### config.mk
export PLATFORM = asap7
export DESIGN_NAME = idex_pipeline_register
export DESIGN_NICKNAME = d
export VERILOG_FILES = /design/src/rtl/pipeline_pkg.sv /design/src/rtl/sat_counter.sv /design/src/rtl/idex_pipeline_register.sv
export SDC_FILE = /design/constraint.sdc
export NUM_CORES = 1
export LEC_CHECK = 0
export ABC_AREA = 1
export BUFFER_PORTS_ARGS = -buffer_cell BUFx2_ASAP7_75t_R
export CAP_MARGIN = 20
export CORE_UTILIZATION = 40
export CORNER = BC
export CTS_CLUSTER_DIAMETER = 10
export CTS_CLUSTER_SIZE = 30
export DETAILED_ROUTE_END_ITERATION = 8
export PLACE_DENSITY = 0.72
export SETUP_SLACK_MARGIN = 40.0
export SKIP_LAST_GASP = 1
export SLEW_MARGIN = 20
export SYNTH_ARGS = -nofsm -noshare
export SYNTH_HDL_FRONTEND = slang
export SYNTH_SLANG_ARGS = --single-unit
### constraint.sdc
# times in ps, capacitances in fF
create_clock -name i_clk -period 265 [get_ports i_clk]
set_input_delay 53 -clock i_clk [delete_from_list [all_inputs] [get_ports i_clk]]
set_output_delay 53 -clock i_clk [all_outputs]
set_load 5 [all_outputs]
### src/rtl/pipeline_pkg.sv
`default_nettype none
// ============================================================================
// Module      : pipeline_pkg
// Description : Shared pipeline definitions: packed control word layout and
//               the canonical no-op instruction encoding.
// Revision    : 1.0 - initial release
// ============================================================================
package pipeline_pkg;

    // Width of the packed control word carried down the pipeline
    localparam int CTRL_WIDTH = 10;

    // Control word bit map
    localparam int CTL_REGWRITE  = 0;
    localparam int CTL_MEMREAD   = 1;
    localparam int CTL_MEMWRITE  = 2;
    localparam int CTL_MEMTOREG  = 3;
    localparam int CTL_ALUSRC    = 4;
    localparam int CTL_REGDST    = 5;
    localparam int CTL_ALUOP_LSB = 6;
    localparam int CTL_ALUOP_MSB = 9;

    // All-zero word: a nop instruction whose rt field is 0
    localparam logic [31:0] NOP_INSTR = 32'h0000_0000;

endpackage : pipeline_pkg
`default_nettype wire

### src/rtl/sat_counter.sv
`default_nettype none
// ============================================================================
// Module      : sat_counter
// Description : Up-counter that sticks at all-ones instead of wrapping.
//               Cleared only by the asynchronous active-low reset.
// Revision    : 1.0 - initial release
// ============================================================================
module sat_counter #(
    parameter int CNT_WIDTH = 16
) (
    input  logic                 i_clk,
    input  logic                 i_rst_n,
    input  logic                 i_inc,
    output logic [CNT_WIDTH-1:0] o_count
);

    localparam logic [CNT_WIDTH-1:0] C_MAX = {CNT_WIDTH{1'b1}};

    logic [CNT_WIDTH-1:0] r_count;

    // Increment on request, holding at the maximum value once reached
    always_ff @(posedge i_clk or negedge i_rst_n) begin
        if (!i_rst_n) begin
            r_count <= '0;
        end else if (i_inc && (r_count != C_MAX)) begin
            r_count <= r_count + 1'b1;
        end
    end

    assign o_count = r_count;

endmodule : sat_counter
`default_nettype wire

### src/rtl/idex_pipeline_register.sv
`default_nettype none
// ============================================================================
// Module      : idex_pipeline_register
// Description : ID/EX pipeline register. Feeds the hazard unit (MemRead and
//               EX instruction), inserts load-use bubbles, applies branch
//               squashes (deferred while held) and counts bubbles.
// Revision    : 1.0 - initial release
// ============================================================================
module idex_pipeline_register #(
    parameter int DATA_WIDTH = 32,
    parameter int CTRL_WIDTH = pipeline_pkg::CTRL_WIDTH,
    parameter int CNT_WIDTH  = 16
) (
    input  logic                  i_clk,
    input  logic                  i_rst_n,
    input  logic                  i_hold,
    input  logic                  i_flush,
    input  logic                  i_write_enable_mux_control,
    input  logic [31:0]           i_id_instruction,
    input  logic [DATA_WIDTH-1:0] i_id_pc_plus4,
    input  logic [DATA_WIDTH-1:0] i_id_read_data1,
    input  logic [DATA_WIDTH-1:0] i_id_read_data2,
    input  logic [DATA_WIDTH-1:0] i_id_sign_ext_imm,
    input  logic [CTRL_WIDTH-1:0] i_id_control,
    output logic [31:0]           o_ex_instruction,
    output logic [DATA_WIDTH-1:0] o_ex_pc_plus4,
    output logic [DATA_WIDTH-1:0] o_ex_read_data1,
    output logic [DATA_WIDTH-1:0] o_ex_read_data2,
    output logic [DATA_WIDTH-1:0] o_ex_sign_ext_imm,
    output logic [CTRL_WIDTH-1:0] o_ex_control,
    output logic                  o_mem_read_from_idex,
    output logic                  o_ex_valid,
    output logic [CNT_WIDTH-1:0]  o_bubble_count
);

    import pipeline_pkg::*;

    logic [31:0]           r_ex_instruction;
    logic [DATA_WIDTH-1:0] r_ex_pc_plus4;
    logic [DATA_WIDTH-1:0] r_ex_read_data1;
    logic [DATA_WIDTH-1:0] r_ex_read_data2;
    logic [DATA_WIDTH-1:0] r_ex_sign_ext_imm;
    logic [CTRL_WIDTH-1:0] r_ex_control;
    logic                  r_ex_valid;
    logic                  r_flush_pending;

    logic                  w_squash;
    logic                  w_bubble;

    // A squash outranks a bubble; neither applies while the pipeline is held
    assign w_squash = !i_hold && (i_flush || r_flush_pending);
    assign w_bubble = !i_hold && !w_squash && !i_write_enable_mux_control;

    // Priority chain: hold, then squash, then bubble, then normal load
    always_ff @(posedge i_clk or negedge i_rst_n) begin
        if (!i_rst_n) begin
            r_ex_instruction  <= NOP_INSTR;
            r_ex_pc_plus4     <= '0;
            r_ex_read_data1   <= '0;
            r_ex_read_data2   <= '0;
            r_ex_sign_ext_imm <= '0;
            r_ex_control      <= '0;
            r_ex_valid        <= 1'b0;
            r_flush_pending   <= 1'b0;
        end else if (i_hold) begin
            // Freeze contents, but remember any flush so it is applied later
            if (i_flush) begin
                r_flush_pending <= 1'b1;
            end
        end else begin
            // Data fields always follow ID; they are don't-care when squashed
            r_ex_pc_plus4     <= i_id_pc_plus4;
            r_ex_read_data1   <= i_id_read_data1;
            r_ex_read_data2   <= i_id_read_data2;
            r_ex_sign_ext_imm <= i_id_sign_ext_imm;
            r_flush_pending   <= 1'b0;
            if (w_squash || w_bubble) begin
                // Zeroed control drops MemRead, releasing the load-use stall
                r_ex_instruction <= NOP_INSTR;
                r_ex_control     <= '0;
                r_ex_valid       <= 1'b0;
            end else begin
                r_ex_instruction <= i_id_instruction;
                r_ex_control     <= i_id_control;
                r_ex_valid       <= 1'b1;
            end
        end
    end

    sat_counter #(
        .CNT_WIDTH (CNT_WIDTH)
    ) u_bubble_counter (
        .i_clk   (i_clk),
        .i_rst_n (i_rst_n),
        .i_inc   (w_bubble),
        .o_count (o_bubble_count)
    );

    assign o_ex_instruction     = r_ex_instruction;
    assign o_ex_pc_plus4        = r_ex_pc_plus4;
    assign o_ex_read_data1      = r_ex_read_data1;
    assign o_ex_read_data2      = r_ex_read_data2;
    assign o_ex_sign_ext_imm    = r_ex_sign_ext_imm;
    assign o_ex_control         = r_ex_control;
    assign o_ex_valid           = r_ex_valid;
    assign o_mem_read_from_idex = r_ex_control[CTL_MEMREAD];

endmodule : idex_pipeline_register
`default_nettype wire

==> results of run 1 <==
[cell usage in the layout, fill, tap and decap left out, drive strengths merged]
master and instances:
NOR3 1, DFFASRHQN 188, AND3 1, OA21 1
NAND2 29, XOR2 13, NOR2 154, AO21 131
INV 203, OAI21 7, AND4 1, TIEHI 188
NAND3 2, BUF 572, AOI21 2, OR2 1
AO22 42, AND2 3, AO31 1
[critical path, stage by stage (launching register included)]
cell	delay [ps]
DFFASRHQNx1_ASAP7_75t_R	51
INVx1_ASAP7_75t_R	22
BUFx2_ASAP7_75t_R	24
[flip-flops by register name, summed over array words and instances, names as in the netlist]
signal	count
o_ex_control	10
o_ex_instruction	32
o_ex_pc_plus4	32
o_ex_read_data1	32
o_ex_read_data2	32
o_ex_sign_ext_imm	32
o_ex_valid	1
r_flush_pending	1
u_bubble_counter.o_count	16
[cell type report]
cell class,instances,area (µm²),share of cell area (%)
Multi-Input combinational cell,389,38.1,21.7
Tie cell,188,8.22,4.68
Clock buffer,22,4.20,2.39
Tap cell,128,3.73,2.13
Inverter,195,8.65,4.92
Timing Repair Buffer,550,40.7,23.2
Clock inverter,8,0.700,0.398
Sequential cell,188,71.3,40.6
[power groups by stage]
stage                     Sequential, W  Combinational, W  Clock, W
after floorplan                 0.00103          0.000503         0
after global placement          0.00104          0.000734         0
after detailed placement        0.00104          0.000736         0
after CTS                       0.00102          0.000783  0.000864
after global routing            0.00102          0.000831  0.000893
final                           0.00102          0.000800  0.000849
[worst min-delay path by stage]
stage | end | depth (start not counted) | start | slack, ps
after detailed placement | u_bubble_counter.o_count[2] | 1 | u_bubble_counter.o_count[2] | 44
after global placement | u_bubble_counter.o_count[2] | 1 | u_bubble_counter.o_count[2] | 43
final | o_ex_pc_plus4[27] | 2 | i_id_pc_plus4[27] | 4
after floorplan | o_ex_control[0] | 0 | i_rst_n | 36
after global routing | o_ex_sign_ext_imm[25] | 2 | i_id_sign_ext_imm[25] | 0.1
after CTS | o_ex_read_data2[19] | 2 | i_id_read_data2[19] | 0.01
[routing by layer]
layer	GRT usage, %	vias to the layer above	part of all wire (%)
M1	-	3689	-
M2	22.6	5263	36
M3	17.4	847	44
M4	4.92	160	15
M5	3.47	0	4.9
M6	0	0	0
M7	0	-	0
[stage by stage]
step,util [%],std cells,cell area (µm²)
after global routing,58.6,1668,176
after global placement,52.9,1469,158
final,58.6,1668,176
after detailed placement,52.9,1469,158
after CTS,57.8,1633,173
after floorplan,-,999,129
[logic make-up (layout without fill, tap and decap cells)]
family / Yosys count / in the layout / share of synthesized area [%]
and+or+nand+nor: 192 / 192 / 14.6
xor gates and xnor gates: 13 / 13 / 1.72
other: 1 / 188 / 0.0361
buffers and inverters: 234 / 775 / 9.67
AOI/OAI and AO/OA: 184 / 184 / 15.1
DFF: 188 / 188 / 58.8
[timing repair]
item                                    in CTS  in global routing
setup buffers                                0                  2
hold buffers                               134                 33
hold endpoints to repair                   134                 36
endpoints found under the setup margin       0                  2
==> results.md, run 1 <==
* Top FF cell, synth: DFFASRHQNx1_ASAP7_75t_R
* Maximum fanout encountered on the critical timing path at 3
* Count of inserted antenna diode cells at 0
* Run status: complete, no violations
* Count of endpoints failing hold in the final timing report at 0
* Post-Route Hold Slack at around 3.6 ps
* Critical Path Source Type: flop
* Final GP Congestion at 0.578
* Cell Area, Synth at 121 µm²
* Classification of the worst setup path: flop to primary output
* Worst setup margin at about 50 ps
* Net load switching power at about 0.00096 W
* Clock share of power at 31.8%
* Clock latency at the later pin of the worst-skew pair at roughly 64 ps
* Starting density of the core at 40.5%
* Area growth from synthesis to layout at 44.9%
* Root buffer cell: BUFx4_ASAP7_75t_R
* TritonCTS Buffers at 17
* Top cell type's share of synthesized area at ~60%
* Fmax at 4650 MHz
* Routed wl M4 at 463 µm
* Kind of path behind the tightest hold check: input port to flop
* First-pass GRT wire length at 4770 µm
* Routed Wire Length at between 3000 and 4000 µm
* Largest net degree at the start of global routing at 49
* Worst slew margin relative to its limit at 68.0%
* Wirelength per Cell at ~1.8 µm
* Chip Height at about 19 µm
* Area inside the core boundary at 300 µm²
* Time the final worst path needs with I/O delays and setup at 215 ps
* Maximum count of clock buffers along a single path at 2
* Number of sinks driven by the clock tree at between 150 and 200
* Number of cells upsized or downsized after cts at 0
* Share of the yosys chip area belonging to registers at 58.8%
* Routed length on M2 at 1100 µm
* Post-Route Setup TNS at 0 ps
* Worst slew pin tran at 102 ps
* Synthesis warning total at 1
* M3 Routed Length at 1360 µm
* Worst path required time at 212 ps
* IR Drop Worst-Case VDD at between 0.005 and 0.006 V
* Overall routing resource usage at 9.73%
* Total iterations of the first detailed-routing run at 3
* IO Pins at around 360
* Std-Cell Rows at 64
* Reg-to-reg startpoint: u_bubble_counter.o_count[7]
* Total number of vias at 9,959
* Most frequent cells after synthesis: INVx1_ASAP7_75t_R (193), DFFASRHQNx1_ASAP7_75t_R (188), NOR2x1_ASAP7_75t_R (150)
* HPWL after DPL at approximately 2300 µm
* Total global routing overflow at 0
* Beginning of the critical path: u_bubble_counter.o_count[14]
* Filler cells at 1,461
* Gate Count Post-Synth at 812
* Final net count at 1,704
* Fraction of the cycle the final worst path needs at 81.1%
* Post-synth cell types at 24
* Cell leakage power at 76.8 nW
* Proportion of power drawn by combinational gates at 30.0%
* Final Total Pwr at between 0.002 and 0.003 W
* Vias in the first global route at 9,197
* Violation count after the first detailed-route iteration at between 200 and 250
* Final setup skew at 5.12 ps
* Worst reg2reg endpoint: u_bubble_counter.o_count[3]
* Cell count of the worst reg-to-reg path at 6
* Category of the worst setup path capture point: primary output
* Post-route DRC violation count at 0
* Width of the die at between 15 and 20 µm
* Fraction of registers with async set/reset at 100%
* RSZ-0062 raised after global routing: no
* Internal Power at 0.00171 W
* Leading cell types by total area after synthesis: DFFASRHQNx1_ASAP7_75t_R (59%), NOR2x1_ASAP7_75t_R (11%), AO21x1_ASAP7_75t_R (9.5%)
* Maximum level of the CTS H-tree at 4
* Top-count cell post-synth: INVx1_ASAP7_75t_R
* Routed Antenna Nets at 0
* Number of buffers inserted by port buffering at 362
* Sequential group share of total power at approximately two fifths
* Clock transition at the registers of the reported paths at 14 ps
* Ratio of total power to cell area at 15,200 nW/µm²
* Post-synthesis cell type with the largest combined area: DFFASRHQNx1_ASAP7_75t_R
* Avg Cell Area, Syn at 0.149 µm²
* Final Max Slew Viols at 0
* Area enclosed by the die boundary at ~380 µm²
* Number of register bits inferred by synthesis at 188
* Worst setup path endpoint: o_bubble_count[14]
* Sw Share at a little over a third
* Reg2Reg Setup Slack at 58 ps
* Crit path DAT at 162 ps
* Share of layout cells above drive strength 1 at 39.7%
* Count of final setup violators at 0
* Worst slack, placed at 60.4 ps
* Detailed-route vias per instance at 5.97
* Count of maximum capacitance violations at 0
* TritonCTS clock tree: done
No activity file was read; power rests on OpenSTA's default activity.
==> run 2, diff against run 1 <==
==> constraint.sdc (replaced) <==
# times in ps, capacitances in fF
create_clock -name i_clk -period 220 [get_ports i_clk]
set_input_delay 44 -clock i_clk [delete_from_list [all_inputs] [get_ports i_clk]]
set_output_delay 44 -clock i_clk [all_outputs]
set_load 5 [all_outputs]
==> results.md, run 2 (same netlist as run 1, synthesis figures left out) <==
* Total global routing overflow at 0 (unchanged)
* Routed Antenna Nets at 0 (unchanged)
* Commonest non-fill, non-tap cell in the layout: BUFx2_ASAP7_75t_R
* Count of endpoints failing hold in the final timing report at 0 (unchanged)
* Root buffer cell: BUFx4_ASAP7_75t_R
* Cells along the critical path: BUFx3 -> INVx2 -> BUFx6f
* Largest net degree at the start of global routing at 50 (+2.0%)
* RSZ-0062 raised after global routing: yes
* Count of inserted antenna diode cells at 0 (unchanged)
* Max stage delay cell, worst path: DFFASRHQNx1_ASAP7_75t_R
* Share of layout cells above drive strength 1 at 49.4% (+9.7 points)
* Fraction of the cycle the final worst path needs at 86.7%
* Total iterations of the first detailed-routing run at 3 (unchanged)
* Count of final setup violators at 0 (unchanged)
* Ratio of total power to cell area at 18,200 nW/µm² (+20%)
* Final setup skew at 5.15 ps (+0.0269 ps)
* Area growth from synthesis to layout at 66.5%
* Routed Wire Length at 3730 µm (+21%)
* IR Drop Worst-Case VDD at 0.00726 V (+43%)
* Chip Height at 19.4 µm (unchanged)
* Clock transition at the registers of the reported paths at 15 ps (about the same)
* Violation count after the first detailed-route iteration at 240 (+19%)
* Fmax at 5240 MHz
* IO Pins at 363 (unchanged)
* Classification of the worst setup path: flop to primary output
* Final Max Slew Viols at 0 (unchanged)
* Vias in the first global route at 10,407 (+13%)
* Count of maximum capacitance violations at 0 (unchanged)
* Filler cells at 1,205 (-18%)
* Total number of vias at 11,436 (+15%)
* Area inside the core boundary at 300 µm² (unchanged)
* Overall routing resource usage at 11.2% (+1.4 points)
* Maximum fanout encountered on the critical timing path at 2 (-1)
* Detailed-route vias per instance at 5.97 (about the same)
* Area enclosed by the die boundary at 377 µm² (unchanged)
* Worst path required time at 176 ps (-36 ps)
* Cell leakage power at 102 nW (+33%)
* TritonCTS Buffers at 17 (unchanged)
* Crit path DAT at 147 ps (-15 ps)
* Maximum count of clock buffers along a single path at 2 (unchanged)
* Category of the worst setup path capture point: primary output
* Number of buffers inserted by port buffering at 362 (unchanged)
* Std-Cell Rows at 64 (unchanged)
* Clock latency at the later pin of the worst-skew pair at 64 ps (about the same)
* Kind of path behind the tightest hold check: input port to flop
* Post-route DRC violation count at 0 (unchanged)
* Worst slack, placed at 28.8 ps (-31.7 ps)
* Run status: complete, no violations
* Wirelength per Cell at 1.95 µm (+5.6%)
* Starting density of the core at 40.5% (unchanged)
* Number of sinks driven by the clock tree at 188 (unchanged)
* Time the final worst path needs with I/O delays and setup at 191 ps
* Final GP Congestion at 0.584 (+1.1%)
* Critical path's largest stage delay at 44 ps (-8 ps)
* Worst slew margin relative to its limit at 66.4% (-1.6 points)
* HPWL after DPL at 2320 µm (+1.5%)
* Worst setup margin at 29.2 ps (-20.9 ps)
* First-pass GRT wire length at 5450 µm (+14%)
* TritonCTS clock tree: done
* Width of the die at 19.4 µm (unchanged)
* Maximum level of the CTS H-tree at 4 (unchanged)
* Final net count at 1,949 (+14%)
* Worst slew pin tran at 108 ps (+5.10 ps)
* Critical Path Source Type: flop
* Post-Route Setup TNS at 0 ps (unchanged)
* Commonest non-fill, non-tap cells in the layout: BUFx2_ASAP7_75t_R (388), BUFx3_ASAP7_75t_R (380), DFFASRHQNx1_ASAP7_75t_R (188), TIEHIx1_ASAP7_75t_R (188), INVx1_ASAP7_75t_R (181)
==> run 2: final cells by class <==
| cell class | count | area (µm²) | share of cell area [%] |
|---|---|---|---|
| Timing Repair inverter | 1 | 0.117 | 0.0578 |
| Tie cell | 188 | 8.22 | 4.08 |
| Multi-Input combinational cell | 389 | 39.0 | 19.3 |
| Clock buffer | 22 | 4.26 | 2.11 |
| Clock inverter | 10 | 0.933 | 0.463 |
| Inverter | 195 | 8.84 | 4.38 |
| Timing Repair Buffer | 794 | 65.3 | 32.4 |
| Tap cell | 128 | 3.73 | 1.85 |
| Sequential cell | 188 | 71.3 | 35.3 |
==> run 2: repair_timing <==
action | CTS | global route
hold buffers | 185 | 29
gates resized for setup | 198 | 44
endpoints found under the setup margin | 190 | 204
cloned | 1 | 0
pin swaps | 5 | 10
endpoints found under the hold margin | 201 | 29
setup buffers | 144 | 50
==> run 2: report_power, final <==
part           internal [W]  total, W  switching (W)  leakage [nW]
clock network      0.000567   0.00108       0.000512          4.73
registers           0.00112   0.00119      0.0000793          21.2
logic              0.000686   0.00141       0.000719          76.5
==> run 2: critical path: cells and delay by family (launching register included) <==
kind / cells / cell delay (ps)
flip-flops: 1 / 44
buffers and inverters: 3 / 39
==> run 2: worst paths after layout <==
check | from | to | slack (ps) | depth (start not counted)
max reg2reg | u_bubble_counter.o_count[11] | u_bubble_counter.o_count[9] | 36 | 9
min | i_id_control[5] | o_ex_control[5] | 3 | 3
min in group asynchronous | i_rst_n | o_ex_instruction[28] | 4 | 2
max | u_bubble_counter.o_count[4] | o_bubble_count[4] | 29 | 3
min reg2reg | o_ex_instruction[15] | o_ex_instruction[15] | 49 | 2
max in group asynchronous | i_rst_n | u_bubble_counter.o_count[6] | 132 | 3
==> run 2: layer usage <==
layer | GRT usage (%) | wire, µm
M2 | 24.3 | 1190
M3 | 21.9 | 1830
M4 | 5.14 | 530
M5 | 3.66 | 177
M6 | 0 | 0
M7 | 0 | 0
==> run 2: through the flow <==
stage	std cells	utilization, %	hold slack [ps]	cell area [µm²]	total power (W)
after floorplan	999	-	27.1	129	0.00185
after global placement	1474	53.2	43.3	159	0.00214
after detailed placement	1474	53.2	44.4	159	0.00215
after CTS	1836	64.7	0.0767	194	0.00355
after global routing	1915	67.4	0.00600	202	0.00377
final	1915	67.4	2.89	202	0.00368
==> run 3, diff against run 2 <==
--- a/config.mk
+++ b/config.mk
@@ -7,7 +7,7 @@
 export LEC_CHECK = 0
 export ABC_AREA = 1
 export BUFFER_PORTS_ARGS = -buffer_cell BUFx2_ASAP7_75t_R
-export CAP_MARGIN = 20
+export CORE_MARGIN = 0.5
 export CORE_UTILIZATION = 40
 export CORNER = BC
 export CTS_CLUSTER_DIAMETER = 10
==> results.md, run 3 (same netlist as run 1, synthesis figures left out) <==
* Violation count after the first detailed-route iteration at 259 (+7.9%)
* Internal Power at 0.00234 W (-0.98%)
* RSZ-0062 raised after global routing: yes
* Maximum fanout encountered on the critical timing path at 3 (+1)
* Worst slew pin tran at 104 ps (-3.21 ps)
* Maximum level of the CTS H-tree at 4 (unchanged)
* Total number of vias at 11,417 (-0.17%)
* Critical path's largest stage delay at 52 ps (+8 ps)
* Std-Cell Rows at 64 (unchanged)
* Reg-to-reg startpoint: u_bubble_counter.o_count[5]
* Cell leakage power at 103 nW (+0.31%)
* Total iterations of the first detailed-routing run at 4 (+1)
* Area growth from synthesis to layout at 66.9%
* Proportion of power drawn by combinational gates at 39.8% (+1.6 points)
* Category of the worst setup path capture point: primary output
* Area enclosed by the die boundary at 339 µm² (-10%)
* Commonest non-fill, non-tap cells in the layout: BUFx2_ASAP7_75t_R (395), BUFx3_ASAP7_75t_R (385), DFFASRHQNx1_ASAP7_75t_R (188), TIEHIx1_ASAP7_75t_R (188), INVx1_ASAP7_75t_R (177)
* Worst Min Path Start: i_id_pc_plus4[29]
* Largest net degree at the start of global routing at 44 (-12%)
* Run status: complete, no violations
* Total global routing overflow at 0 (unchanged)
* Max stage delay cell, worst path: DFFASRHQNx1_ASAP7_75t_R
* Number of sinks driven by the clock tree at 188 (unchanged)
* IO Pins at 363 (unchanged)
* Final Max Slew Viols at 0 (unchanged)
* Final net count at 1,961 (+0.62%)
* Filler cells at 1,200 (-0.41%)
* Detailed-route vias per instance at 5.92 (-0.79%)
* Cells along the critical path: INVx1 -> BUFx3
* Share of layout cells above drive strength 1 at 49.7% (+0.34 points)
* Worst slew margin relative to its limit at 67.4% (+1.0 points)
* Clock share of power at 27.3% (-2.0 points)
* Crit path DAT at 149 ps (+2 ps)
* Area inside the core boundary at 300 µm² (unchanged)
* Count of inserted antenna diode cells at 0 (unchanged)
* Fraction of the cycle the final worst path needs at 87.6% (+0.85 points)
* Count of endpoints failing hold in the final timing report at 0 (unchanged)
* HPWL after DPL at 2150 µm (-7.3%)
* Beginning of the critical path: u_bubble_counter.o_count[7]
* Routed Antenna Nets at 0 (unchanged)
* TritonCTS clock tree: done
* Vias in the first global route at 10,463 (+0.54%)
* Post-route DRC violation count at 0 (unchanged)
* Final setup skew at 4.70 ps (-0.447 ps)
* # placed instances at 1,482 (+0.54%)
* Critical Path Source Type: flop
* Sw Share at 35.4% (-0.18 points)
* Classification of the worst setup path: flop to primary output
* Chip Height at 18.4 µm (-5.2%)
* Clock transition at the registers of the reported paths at 16 ps (about the same)
* Commonest non-fill, non-tap cell in the layout: BUFx2_ASAP7_75t_R
* Maximum count of clock buffers along a single path at 2 (unchanged)
* Root buffer cell: BUFx4_ASAP7_75t_R
* Worst path buffer plus inverter count at 2 (-1)
* Kind of cell adding the most delay to the critical path: flip-flops
* Wirelength per Cell at 1.83 µm (-5.8%)
* TritonCTS Buffers at 17 (unchanged)
* First-pass GRT wire length at 5110 µm (-6.3%)
* Final GP Congestion at 0.583 (-0.27%)
* Kind of path behind the tightest hold check: input port to flop
* IR Drop Worst-Case VDD at 0.00679 V (-6.4%)
* Count of final setup violators at 0 (unchanged)
* Worst path required time at 176 ps (about the same)
* Sequential group share of total power at 33.0% (+0.5 points)
* Width of the die at 18.4 µm (-5.2%)
* Fmax at 5190 MHz (-0.97%)
* Time the final worst path needs with I/O delays and setup at 193 ps (+1.87 ps)
* Clock latency at the later pin of the worst-skew pair at 64 ps (about the same)
* Number of buffers inserted by port buffering at 362 (unchanged)
* Routed Wire Length at 3530 µm (-5.2%)
* Net load switching power at 0.00129 W (-1.8%)
* Final std cells w/o fill at 1,927 (+0.63%)
* Starting density of the core at 40.5% (unchanged)
* Ratio of total power to cell area at 18,000 nW/µm² (-1.5%)
* Overall routing resource usage at 11.6% (+0.44 points)
* Post-Route Setup TNS at 0 ps (unchanged)
* Count of maximum capacitance violations at 0 (unchanged)
run 3: worst paths after layout:
path / slack, ps / depth (start not counted) / end
worst min register to register: 49 / 2 / o_ex_instruction[12]
max in group asynchronous: 126 / 4 / o_ex_sign_ext_imm[19]
worst min-delay path: 4 / 3 / o_ex_pc_plus4[29]
worst max-delay path: 27 / 2 / o_bubble_count[7]
worst max register to register: 37 / 9 / u_bubble_counter.o_count[11]
min in group asynchronous: 13 / 3 / o_ex_sign_ext_imm[28]
run 3: per-stage QoR:
stage	util, %	power (W)	area, µm²	hold slack [ps]	setup slack, ps
2_1_floorplan	-	0.00185	129	27.1	34.7
5_1_grt	67.5	0.00373	202	-1.62	20.4
6_report	67.5	0.00363	202	3.67	27.3
4_1_cts	64.5	0.00350	193	0.203	23.6
3_3_place_gp	53.4	0.00215	160	43.4	29.5
3_5_place_dp	53.4	0.00215	160	43.8	28.4
run 3: layout make-up:
cell class | count | area (µm²) | area share [%]
timing repair inverter | 1 | 0.0875 | 0.0433
tap | 128 | 3.73 | 1.85
sequential | 188 | 71.3 | 35.2
inverter | 195 | 8.88 | 4.39
clock inverter | 9 | 0.787 | 0.389
timing repair buffer | 806 | 66.6 | 32.9
multi-input combinational | 389 | 38.7 | 19.2
clock buffer | 23 | 3.91 | 1.93
tie | 188 | 8.22 | 4.07
run 3: timing repair:
item	4_1_cts	5_1_grt
setup buffers	143	53
hold endpoints to repair	186	46
cloned	1	0
pin swaps	10	16
gates resized for setup	202	44
endpoints found under the setup margin	180	203
hold buffers	171	45
run 3: worst register-to-register path, stage by stage, from the launching register on:
cell and delay [ps]:
DFFASRHQNx1_ASAP7_75t_R 43, BUFx3_ASAP7_75t_R 18, BUFx6f_ASAP7_75t_R 13, BUFx6f_ASAP7_75t_R 12
NOR2x2_ASAP7_75t_R 12, NAND2x1_ASAP7_75t_R 12, NOR2x1_ASAP7_75t_R 13, NAND2x1_ASAP7_75t_R 16
XOR2x2_ASAP7_75t_R 23, OAI21x1_ASAP7_75t_R 9
run 3: per-layer routing:
layer / routed length [µm] / global-route usage (%) / share of wire, %
M2: 1100 / 26.3 / 31
M3: 1790 / 23.2 / 51
M4: 511 / 4.97 / 14
M5: 131 / 2.72 / 3.7
M6: 0 / 0 / 0
M7: 0 / 0 / 0
run 3: power by group through the flow:
stage,clock [W],sequential [W],combinational (W)
after floorplan,0,0.00124,0.000606
after global placement,0,0.00124,0.000909
after detailed placement,0,0.00124,0.000912
after CTS,0.00100,0.00120,0.00130
after global routing,0.00104,0.00120,0.00148
final,0.000990,0.00120,0.00145
